### config.mk
export PLATFORM = asap7
export DESIGN_NAME = lab3_multicycle_cla_adder_flat
export DESIGN_NICKNAME = d
export VERILOG_FILES = /design/src/rtl/lab3_multicycle_cla_adder_if.sv /design/src/rtl/lab3_multicycle_cla_adder.sv /design/src/flat_wrapper.sv
export SDC_FILE = /design/constraint.sdc
export NUM_CORES = 1
export LEC_CHECK = 0
export BUFFER_PORTS_ARGS = -buffer_cell BUFx2_ASAP7_75t_R
export CORE_ASPECT_RATIO = 1.2
export CORE_MARGIN = 1
export CORE_UTILIZATION = 30
export CORNER = TC
export DETAILED_ROUTE_END_ITERATION = 7
export PLACE_DENSITY = 0.52
export SLEW_MARGIN = 20
export SYNTH_ARGS = -nofsm -noshare
export SYNTH_HDL_FRONTEND = slang
export SYNTH_SLANG_ARGS = --single-unit
### constraint.sdc
# times in ps, capacitances in fF
create_clock -name clk -period 884 [get_ports clk]
set_clock_uncertainty 5 [all_clocks]
set_input_delay 44.2 -clock clk [delete_from_list [all_inputs] [get_ports clk]]
set_output_delay 44.2 -clock clk [all_outputs]
set_load 0.5 [all_outputs]
### src/rtl/lab3_multicycle_cla_adder_if.sv
// ---------------------------------------------------------------------------
// lab3_multicycle_cla_adder_if
// Bundles the operand/request and result/status signals of the multi-cycle
// CLA adder so a controller and the adder connect with a single port.
//
// Optional feature macro: SUB_EN (adds the 'sub' request bit).
//
// Signals:
//   start  controller -> adder  request, honoured only while the adder idles
//   A, B   controller -> adder  WIDTH-bit operands, captured on acceptance
//   Cin    controller -> adder  carry-in, captured on acceptance
//   sub    controller -> adder  (SUB_EN only) 1 = compute A-B
//   busy   adder -> controller  slices are being processed
//   done   adder -> controller  one-cycle pulse, result valid
//   Sum    adder -> controller  registered WIDTH-bit result
//   Cout   adder -> controller  carry out of the MSB
//   Ovf    adder -> controller  signed overflow
//
// Modports: master = controller side, slave = adder side.
// ---------------------------------------------------------------------------
interface lab3_multicycle_cla_adder_if #(
    parameter int WIDTH = 16
);
    logic             start;
    logic [WIDTH-1:0] A;
    logic [WIDTH-1:0] B;
    logic             Cin;
`ifdef SUB_EN
    logic             sub;
`endif
    logic             busy;
    logic             done;
    logic [WIDTH-1:0] Sum;
    logic             Cout;
    logic             Ovf;

    modport master (
`ifdef SUB_EN
        output sub,
`endif
        output start, A, B, Cin,
        input  busy, done, Sum, Cout, Ovf
    );

    modport slave (
`ifdef SUB_EN
        input  sub,
`endif
        input  start, A, B, Cin,
        output busy, done, Sum, Cout, Ovf
    );
endinterface

### src/rtl/lab3_multicycle_cla_adder.sv
// ---------------------------------------------------------------------------
// lab3_multicycle_cla_adder
// Adds two WIDTH-bit operands one 4-bit carry-lookahead slice per clock,
// least-significant nibble first. A registered carry links consecutive
// slices, so the per-cycle combinational path is a single 4-bit lookahead
// slice. A start/busy/done handshake frames each operation:
//   IDLE --start--> RUN (N = WIDTH/4 cycles) --> DONE (1 cycle) --> IDLE
//
// Optional feature macro: SUB_EN. When defined, a 'sub' request bit selects
// A-B (B captured inverted, carry-in forced to 1, Cin ignored).
//
// Ports:
//   clk  rising-edge clock
//   rst  asynchronous, active-high reset
//   bus  slave side of lab3_multicycle_cla_adder_if (start, A, B, Cin,
//        [sub] in; busy, done, Sum, Cout, Ovf out)
// ---------------------------------------------------------------------------
module lab3_multicycle_cla_adder #(
    parameter int WIDTH = 16
) (
    input  logic                          clk,
    input  logic                          rst,
    lab3_multicycle_cla_adder_if.slave    bus
);

    localparam int N  = WIDTH / 4;
    localparam int KW = (N > 1) ? $clog2(N) : 1;
    localparam logic [KW-1:0] LAST_K = KW'(N - 1);

    generate
        if ((WIDTH % 4) != 0 || WIDTH < 4) begin : g_bad_width
            $error("lab3_multicycle_cla_adder: WIDTH must be a multiple of 4 and >= 4");
        end
    endgenerate

    typedef enum logic [1:0] {
        IDLE = 2'd0,
        RUN  = 2'd1,
        DONE = 2'd2
    } state_t;

    state_t           state_q, state_d;
    logic [KW-1:0]    k_q, k_d;
    logic             carry_q, carry_d;
    logic [WIDTH-1:0] work_q, work_d;
    logic [WIDTH-1:0] sum_q, sum_d;
    logic             cout_q, cout_d;
    logic             ovf_q, ovf_d;

    // Operand registers: only meaningful after a load, so they carry no reset.
    logic [WIDTH-1:0] a_q, b_q;
    logic             load;

    logic [WIDTH-1:0] b_in;
    logic             cin_in;

    logic [3:0]       a_nib, b_nib, s_nib;
    logic             c3, c4;

    // One 4-bit lookahead slice. Returns {c4, c3, sum[3:0]}.
    // Carries are flattened sum-of-products so no carry ripples within the
    // slice; c3 is kept for the signed-overflow term of the last slice.
    function automatic logic [5:0] cla4(input logic [3:0] a,
                                        input logic [3:0] b,
                                        input logic       c0);
        logic [3:0] p, g, c;
        logic       c4_f;
        p    = a ^ b;
        g    = a & b;
        c[0] = c0;
        c[1] = g[0] | (p[0] & c0);
        c[2] = g[1] | (p[1] & g[0]) | (p[1] & p[0] & c0);
        c[3] = g[2] | (p[2] & g[1]) | (p[2] & p[1] & g[0])
                    | (p[2] & p[1] & p[0] & c0);
        c4_f = g[3] | (p[3] & g[2]) | (p[3] & p[2] & g[1])
                    | (p[3] & p[2] & p[1] & g[0])
                    | (p[3] & p[2] & p[1] & p[0] & c0);
        return {c4_f, c[3], p ^ c};
    endfunction

    // Operand conditioning at the accepting edge.
`ifdef SUB_EN
    // Two's-complement subtraction: A + ~B + 1.
    assign b_in   = bus.sub ? ~bus.B : bus.B;
    assign cin_in = bus.sub ? 1'b1   : bus.Cin;
`else
    assign b_in   = bus.B;
    assign cin_in = bus.Cin;
`endif

    // Current slice selected by the counter, chained through carry_q.
    assign a_nib = a_q[4*k_q +: 4];
    assign b_nib = b_q[4*k_q +: 4];
    assign {c4, c3, s_nib} = cla4(a_nib, b_nib, carry_q);

    // State and control/result registers.
    always_ff @(posedge clk or posedge rst) begin
        if (rst) begin
            state_q <= IDLE;
            k_q     <= '0;
            carry_q <= 1'b0;
            work_q  <= '0;
            sum_q   <= '0;
            cout_q  <= 1'b0;
            ovf_q   <= 1'b0;
        end else begin
            state_q <= state_d;
            k_q     <= k_d;
            carry_q <= carry_d;
            work_q  <= work_d;
            sum_q   <= sum_d;
            cout_q  <= cout_d;
            ovf_q   <= ovf_d;
        end
    end

    always_ff @(posedge clk) begin
        if (load) begin
            a_q <= bus.A;
            b_q <= b_in;
        end
    end

    // Next-state and datapath control.
    always_comb begin
        state_d = state_q;
        k_d     = k_q;
        carry_d = carry_q;
        work_d  = work_q;
        sum_d   = sum_q;
        cout_d  = cout_q;
        ovf_d   = ovf_q;
        load    = 1'b0;

        case (state_q)
            IDLE: begin
                if (bus.start) begin
                    load    = 1'b1;
                    k_d     = '0;
                    carry_d = cin_in;
                    work_d  = '0;
                    state_d = RUN;
                end
            end

            RUN: begin
                work_d[4*k_q +: 4] = s_nib;
                carry_d            = c4;
                if (k_q == LAST_K) begin
                    // Publish the whole word at once so Sum never shows a
                    // partially built result.
                    sum_d   = work_d;
                    cout_d  = c4;
                    ovf_d   = c3 ^ c4;
                    k_d     = '0;
                    state_d = DONE;
                end else begin
                    k_d = k_q + 1'b1;
                end
            end

            DONE: begin
                state_d = IDLE;
            end

            default: begin
                state_d = IDLE;
            end
        endcase
    end

    assign bus.busy = (state_q == RUN);
    assign bus.done = (state_q == DONE);
    assign bus.Sum  = sum_q;
    assign bus.Cout = cout_q;
    assign bus.Ovf  = ovf_q;

endmodule

### src/flat_wrapper.sv
// flat-port wrapper written by rule: the top's interface ports become plain ports
module lab3_multicycle_cla_adder_flat 
#(
    parameter int WIDTH = 16
)
  (clk, rst, bus_start, bus_A, bus_B, bus_Cin, bus_busy, bus_done, bus_Sum, bus_Cout, bus_Ovf);
  lab3_multicycle_cla_adder_if #(.WIDTH(WIDTH)) bus_i ();
  input  logic clk;
  input  logic rst;
  input wire logic [$bits(bus_i.start)-1:0] bus_start;
  input wire logic [$bits(bus_i.A)-1:0] bus_A;
  input wire logic [$bits(bus_i.B)-1:0] bus_B;
  input wire logic [$bits(bus_i.Cin)-1:0] bus_Cin;
  output wire logic [$bits(bus_i.busy)-1:0] bus_busy;
  output wire logic [$bits(bus_i.done)-1:0] bus_done;
  output wire logic [$bits(bus_i.Sum)-1:0] bus_Sum;
  output wire logic [$bits(bus_i.Cout)-1:0] bus_Cout;
  output wire logic [$bits(bus_i.Ovf)-1:0] bus_Ovf;
  assign bus_i.start = bus_start;
  assign bus_i.A = bus_A;
  assign bus_i.B = bus_B;
  assign bus_i.Cin = bus_Cin;
  assign bus_busy = bus_i.busy;
  assign bus_done = bus_i.done;
  assign bus_Sum = bus_i.Sum;
  assign bus_Cout = bus_i.Cout;
  assign bus_Ovf = bus_i.Ovf;
  lab3_multicycle_cla_adder #(.WIDTH(WIDTH)) u_core (.clk(clk), .rst(rst), .bus(bus_i));
endmodule
==> impl_metrics.yaml, run 1 <==
outcome:
  status: "finished clean"
worst_setup_path:
  max_stage_delay_ps: 129
  regToRegSetupSlack_ps: 357
  critical_path_buf_inv_count: 1
  crit_chain: "INVx1, OA211x2, AO21x1, FAx1, NAND2x1, OA21x2"
  start_kind: "flip-flop"
  cp.required_ps: 923
  r2r-end: "u_core.bus.Sum[12]"
  r2r-start: "u_core.k_q[0]"
  endpoint: "u_core.bus.Sum[12]"
  crit_family: "flip-flops"
  endpoint_kind: "flip-flop"
  cp_slowest_cell: "DFFASRHQNx1"
  critical_path.max_fanout: 20
  startpoint: "u_core.k_q[0]"
  r2r_cells: 6
  cp.arrival_ps: 566
  path_class: "flip-flop to flip-flop"
  path_depth: 6
synthesis:
  syn_avg_cell_area_um2: 0.149
  synth_comb_area_leader: "compound AO/OA/AOI/OAI gates"
  post_synth_xor_area_fraction: 0.00649
  seq_area_frac_synth: 0.457
  synthCells: 331
  ys_types: 37
  yosysWarnings: 1
  syn_area_um2: 49.4
  ys_ff_latch: 67
  synth_top_flop_cell: "DFFASRHQNx1"
  async_flop_share: 0.522
  synth_compound_area_frac: 0.293
  synth-simple-area-share: 0.161
  synth_fa_ha_area_frac: 0.00826
floorplanning:
  die-height_um: 16.1
  core_area_um2: 161
  num_rows: 51
  die_w_um: 13.7
  initial_core_util: 0.308
  pin_count: 56
  die-area_um2: 220
place:
  dpl.cell_count: 503
  hpwl_um: 658
  numPortBuffers: 55
  place_ws_ps: 355
  placed_area_um2: 56.1
  globalplace.congestion: 0.559
sta:
  finalCritPeriodShare: 0.596
  period_minus_slack_ps: 527
  fin_ws_ps: 357
  maxSlewHeadroom: 0.296
  drv_slew: 0
  final-hold-violation-count: 0
  setup_viol: 0
  worstMarginPinSlew_ps: 225
  whs_ps: 8.97
  timing.fmax_mhz: 1900
  rsz0062_at_grt: "false"
  setup_tns_ps: 0
pwr:
  p_int_mw: 0.331
  p_switching_mw: 0.222
  peakVddDrop_mv: 1.74
  clkPwrFrac: 0.104
  power.total_mw: 0.553
  seqPwrFrac: 0.358
  swShare: 0.401
  p_comb_frac: 0.538
  cellPowerDensity_mw_per_mm2: 9230
  p_leak_nw: 39.2
clock_tree:
  clk_pin_slew_ps: 21
  cts_tree: "built"
  cts_sinks: 67
  clk_latency_ps: 62
  cts_made_buffers: 9
  postCtsSetupRepairBufs: 0
  h-tree-depth: 3
  cts.path.max_buffers: 2
  clockRootBuffer: "BUFx4"
route:
  drtAntennaViolNets: 0
  route.m3.wl_um: 438
  routedWlPerCell_um: 1.59
  drc: 0
  drt-total-wl_um: 878
  num_vias: 3153
  wl_m2_um: 349
  dr_wl_m4_um: 53
  drtPass1Iterations: 4
  drtIter0Drc: 50
  viasPerCell: 5.72
global_routing:
  grt-ovfl-total: 0
  grt_pass1_wl_um: 1450
  grt_max_degree: 67
  grt_usage: 0.0520
  grt_pass1_vias: 3050
layout:
  n_fill_cell: 844
  fin_util: 0.373
  fin_cells: 551
  area.growth.synth_to_final_pct: 21.3
  nets: 482
  n_antenna_cell: 0
  fin_area_um2: 59.9
  mostFrequentLayoutCells: "87 x BUFx2, 40 x AO21x1, 37 x NOR2x1"
  final_common_cell: "BUFx2"
  drive_gt1_frac: 0.374
flow_run:
  cap_violations: 0
hold_path:
  min_path_type: "input port to async pin"
## logic make-up after synthesis
logic type               Yosys count
XOR/XNOR                           2
adder cells (fa/ha/maj)            2
AND/OR/NAND/NOR                   87
buffers and inverters             56
other                              1
flip-flops                        67
AO/OA/AOI/OAI                    116
## worst min path at each step
stage	startpoint	endpoint	slack [ps]	cells past startpoint
2_1_floorplan	bus_A[1]	u_core.a_q[1]	47	1
3_3_place_gp	u_core.bus.Sum[13]	u_core.bus.Sum[13]	53	1
3_5_place_dp	u_core.bus.Sum[13]	u_core.bus.Sum[13]	52	1
4_1_cts	bus_B[5]	u_core.b_q[5]	10	3
5_1_grt	bus_A[1]	u_core.a_q[1]	8	3
6_report	rst	u_core.bus.Sum[11]	9	3
## synthesized netlist by cell type, drive strengths merged, types with 7 or more instances
master	count	area, um^2
AOI211	7	1.22
AND2	18	1.75
OA21	18	1.84
OAI21	8	0.933
DFFASRHQN	35	13.3
DFFHQN	32	9.33
NOR2	37	3.24
BUF	21	1.98
NAND2	25	2.25
OAI22	7	1.02
AO211	12	2.80
INV	35	1.62
AO21	40	3.50
AO32	8	0.933
## power by group through the flow
stage / logic, mW / clock network [mW] / registers [mW]
2_1_floorplan: 0.277 / 0 / 0.190
3_3_place_gp: 0.297 / 0 / 0.202
3_5_place_dp: 0.298 / 0 / 0.203
4_1_cts: 0.302 / 0.0594 / 0.199
5_1_grt: 0.316 / 0.0621 / 0.202
6_report: 0.298 / 0.0578 / 0.198
## worst min-delay path: stages
cell   delay (ps)
BUFx2          15
INVx1           7
BUFx3          46
## layout make-up
type                            count  area, um^2  share of cell area
Tap cell                          102        2.97              0.0496
Multi-Input combinational cell    207        23.2               0.386
Clock inverter                      3       0.160             0.00268
Timing Repair Buffer               89        6.52               0.109
Inverter                           35        1.62              0.0270
Clock buffer                       13        1.37              0.0229
Sequential cell                    67        22.6               0.377
Tie cell                           35        1.53              0.0255
## state kept, by name, summed over array words and instances (netlist names)
register / count
u_core.a_q: 16
u_core.carry_q: 1
u_core.k_q: 2
u_core.bus.Sum: 16
u_core.state_q: 2
u_core.bus.Ovf: 1
u_core.work_q: 12
u_core.bus.Cout: 1
u_core.b_q: 16
## routing by layer
| layer | GRT usage | vias to the layer above | part of all wire |
|---|---|---|---|
| M2 | 0.107 | 1693 | 0.40 |
| M5 | 0.0217 | 0 | 0.042 |
| M3 | 0.103 | 116 | 0.50 |
| M1 | - | 1307 | - |
| M4 | 0.0227 | 37 | 0.060 |
| M7 | 0 | - | 0 |
| M6 | 0 | 0 | 0 |
## repair_timing
item / 4_1_cts / 5_1_grt
endpoints found under the hold margin: 32 / 0
endpoints found under the setup margin: 0 / 0
hold buffers: 32 / 0
gates resized for setup: 0 / 0
(Power assumes the default switching activity.)
==> inputs of run 2 (changes only) <==
- PLACE_DENSITY: 0.52 -> 0.54
- clock period: 884 -> 440 ps (I/O delays scaled with it)
==> run 2 against run 1 <==
- sequential cell count is the same
- die area is the same
- cell count grew 7.3%
- fmax grew 27%
- worst setup slack lost 330 ps
- hold slack lost 6.2 ps
- via count grew 7.0%
- final area grew 5.4%
- first-iteration DRC count grew 58%
==> impl_metrics.yaml, run 2 (synthesis results as in run 1) <==
outcome:
  status: "finished clean"
sta:
  rsz0062_at_grt: "false"
  worstMarginPinSlew_ps: 160
  period_minus_slack_ps: 416
  timing.fmax_mhz: 2410
  setup_viol: 0
  maxSlewHeadroom: 0.500
  finalCritPeriodShare: 0.945
  drv_slew: 0
  setup_tns_ps: 0
  final-hold-violation-count: 0
global_routing:
  grt_usage: 0.0532
  grt-ovfl-total: 0
  grt_pass1_wl_um: 1510
  grt_pass1_vias: 3254
  grt_max_degree: 44
layout:
  nets: 522
  n_antenna_cell: 0
  area.growth.synth_to_final_pct: 27.9
  fin_area_um2: 63.2
  fin_util: 0.393
  final_common_cell: "BUFx2"
  fin_cells: 591
  mostFrequentLayoutCells: "122 x BUFx2, 40 x AO21x1, 37 x NOR2x1"
  drive_gt1_frac: 0.429
clock_tree:
  cts.path.max_buffers: 2
  clk_pin_slew_ps: 22
  cts_sinks: 67
  cts_made_buffers: 9
  clockRootBuffer: "BUFx4"
  clk_latency_ps: 64
  cts_tree: "built"
  postCtsSetupRepairBufs: 0
  h-tree-depth: 3
  cts.hold.buffers_added: 67
  post_cts_resized: 0
place:
  hpwl_um: 663
  globalplace.congestion: 0.550
  placed_area_um2: 56.6
  numPortBuffers: 55
  dpl.cell_count: 508
floorplanning:
  die-area_um2: 220
  die-height_um: 16.1
  pin_count: 56
  core_area_um2: 161
  initial_core_util: 0.308
  die_w_um: 13.7
  num_rows: 51
worst_setup_path:
  critical_path.max_fanout: 24
  cp.arrival_ps: 457
  r2r-start: "u_core.k_q[1]"
  cp.required_ps: 482
  path_class: "flip-flop to flip-flop"
  endpoint_kind: "flip-flop"
  start_kind: "flip-flop"
  startpoint: "u_core.k_q[1]"
route:
  dr_wl_m4_um: 58
  drtAntennaViolNets: 0
  drtPass1Iterations: 4
  drtIter0Drc: 79
  routedWlPerCell_um: 1.53
  highest_layer: "M5"
  viasPerCell: 5.71
  num_vias: 3374
  drt-total-wl_um: 904
  drc: 0
  route.m3.wl_um: 426
  wl_m2_um: 379
pwr:
  peakVddDrop_mv: 3.46
  p_leak_nw: 42.8
  cellPowerDensity_mw_per_mm2: 18000
hold_path:
  min_path_type: "input port to async pin"
flow_run:
  cap_violations: 0
-- run 2: worst max-delay path: stages, from the launching register on --
cell and delay (ps):
DFFASRHQNx1 102, INVx4 49, OAI21x1 23, AO21x1 29
FAx1 123, NAND2x1 39, OA21x2 27
-- run 2: power by group --
group          internal [mW]  switching [mW]
Clock                 0.0590          0.0685
Combinational          0.298           0.323
Sequential             0.320          0.0665
-- run 2: per-stage QoR --
| step | setup WS (ps) | hold slack [ps] | total power [mW] |
|---|---|---|---|
| global route | 2.30 | 0.380 | 1.19 |
| CTS | 20.9 | 2.67 | 1.14 |
| floorplan | 81.1 | 25.2 | 0.937 |
| detailed placement | 25.0 | 42.0 | 1.01 |
| finish | 24.2 | 2.81 | 1.14 |
| global placement | 31.6 | 41.9 | 1.01 |
-- run 2: routing by layer --
layer	up-vias	global-route usage
M7	-	0
M6	0	0
M5	0	0.0219
M4	36	0.0238
M3	135	0.101
M2	1816	0.115
M1	1387	-
-- run 2: final cells by class --
cell class | count | area, um^2
well taps | 102 | 2.97
multi-input cells | 207 | 23.2
clock inverters | 5 | 0.423
clock buffers | 11 | 1.30
inverters | 35 | 1.62
flip-flops and latches | 67 | 22.6
tie cells | 35 | 1.53
repair buffers | 129 | 9.56
fillers | 801 | 97.5
-- run 2: path summary, 6_finish.rpt --
kind                                      end  slack (ps)  cells past startpoint
max in group asynchronous       u_core.k_q[0]         394                      4
setup reg to reg           u_core.bus.Sum[12]          24                      6
min in group clk               u_core.a_q[13]           5                      4
hold / removal             u_core.bus.Sum[14]           3                      4
setup / recovery           u_core.bus.Sum[12]          24                      6
hold reg to reg            u_core.bus.Sum[13]          51                      1
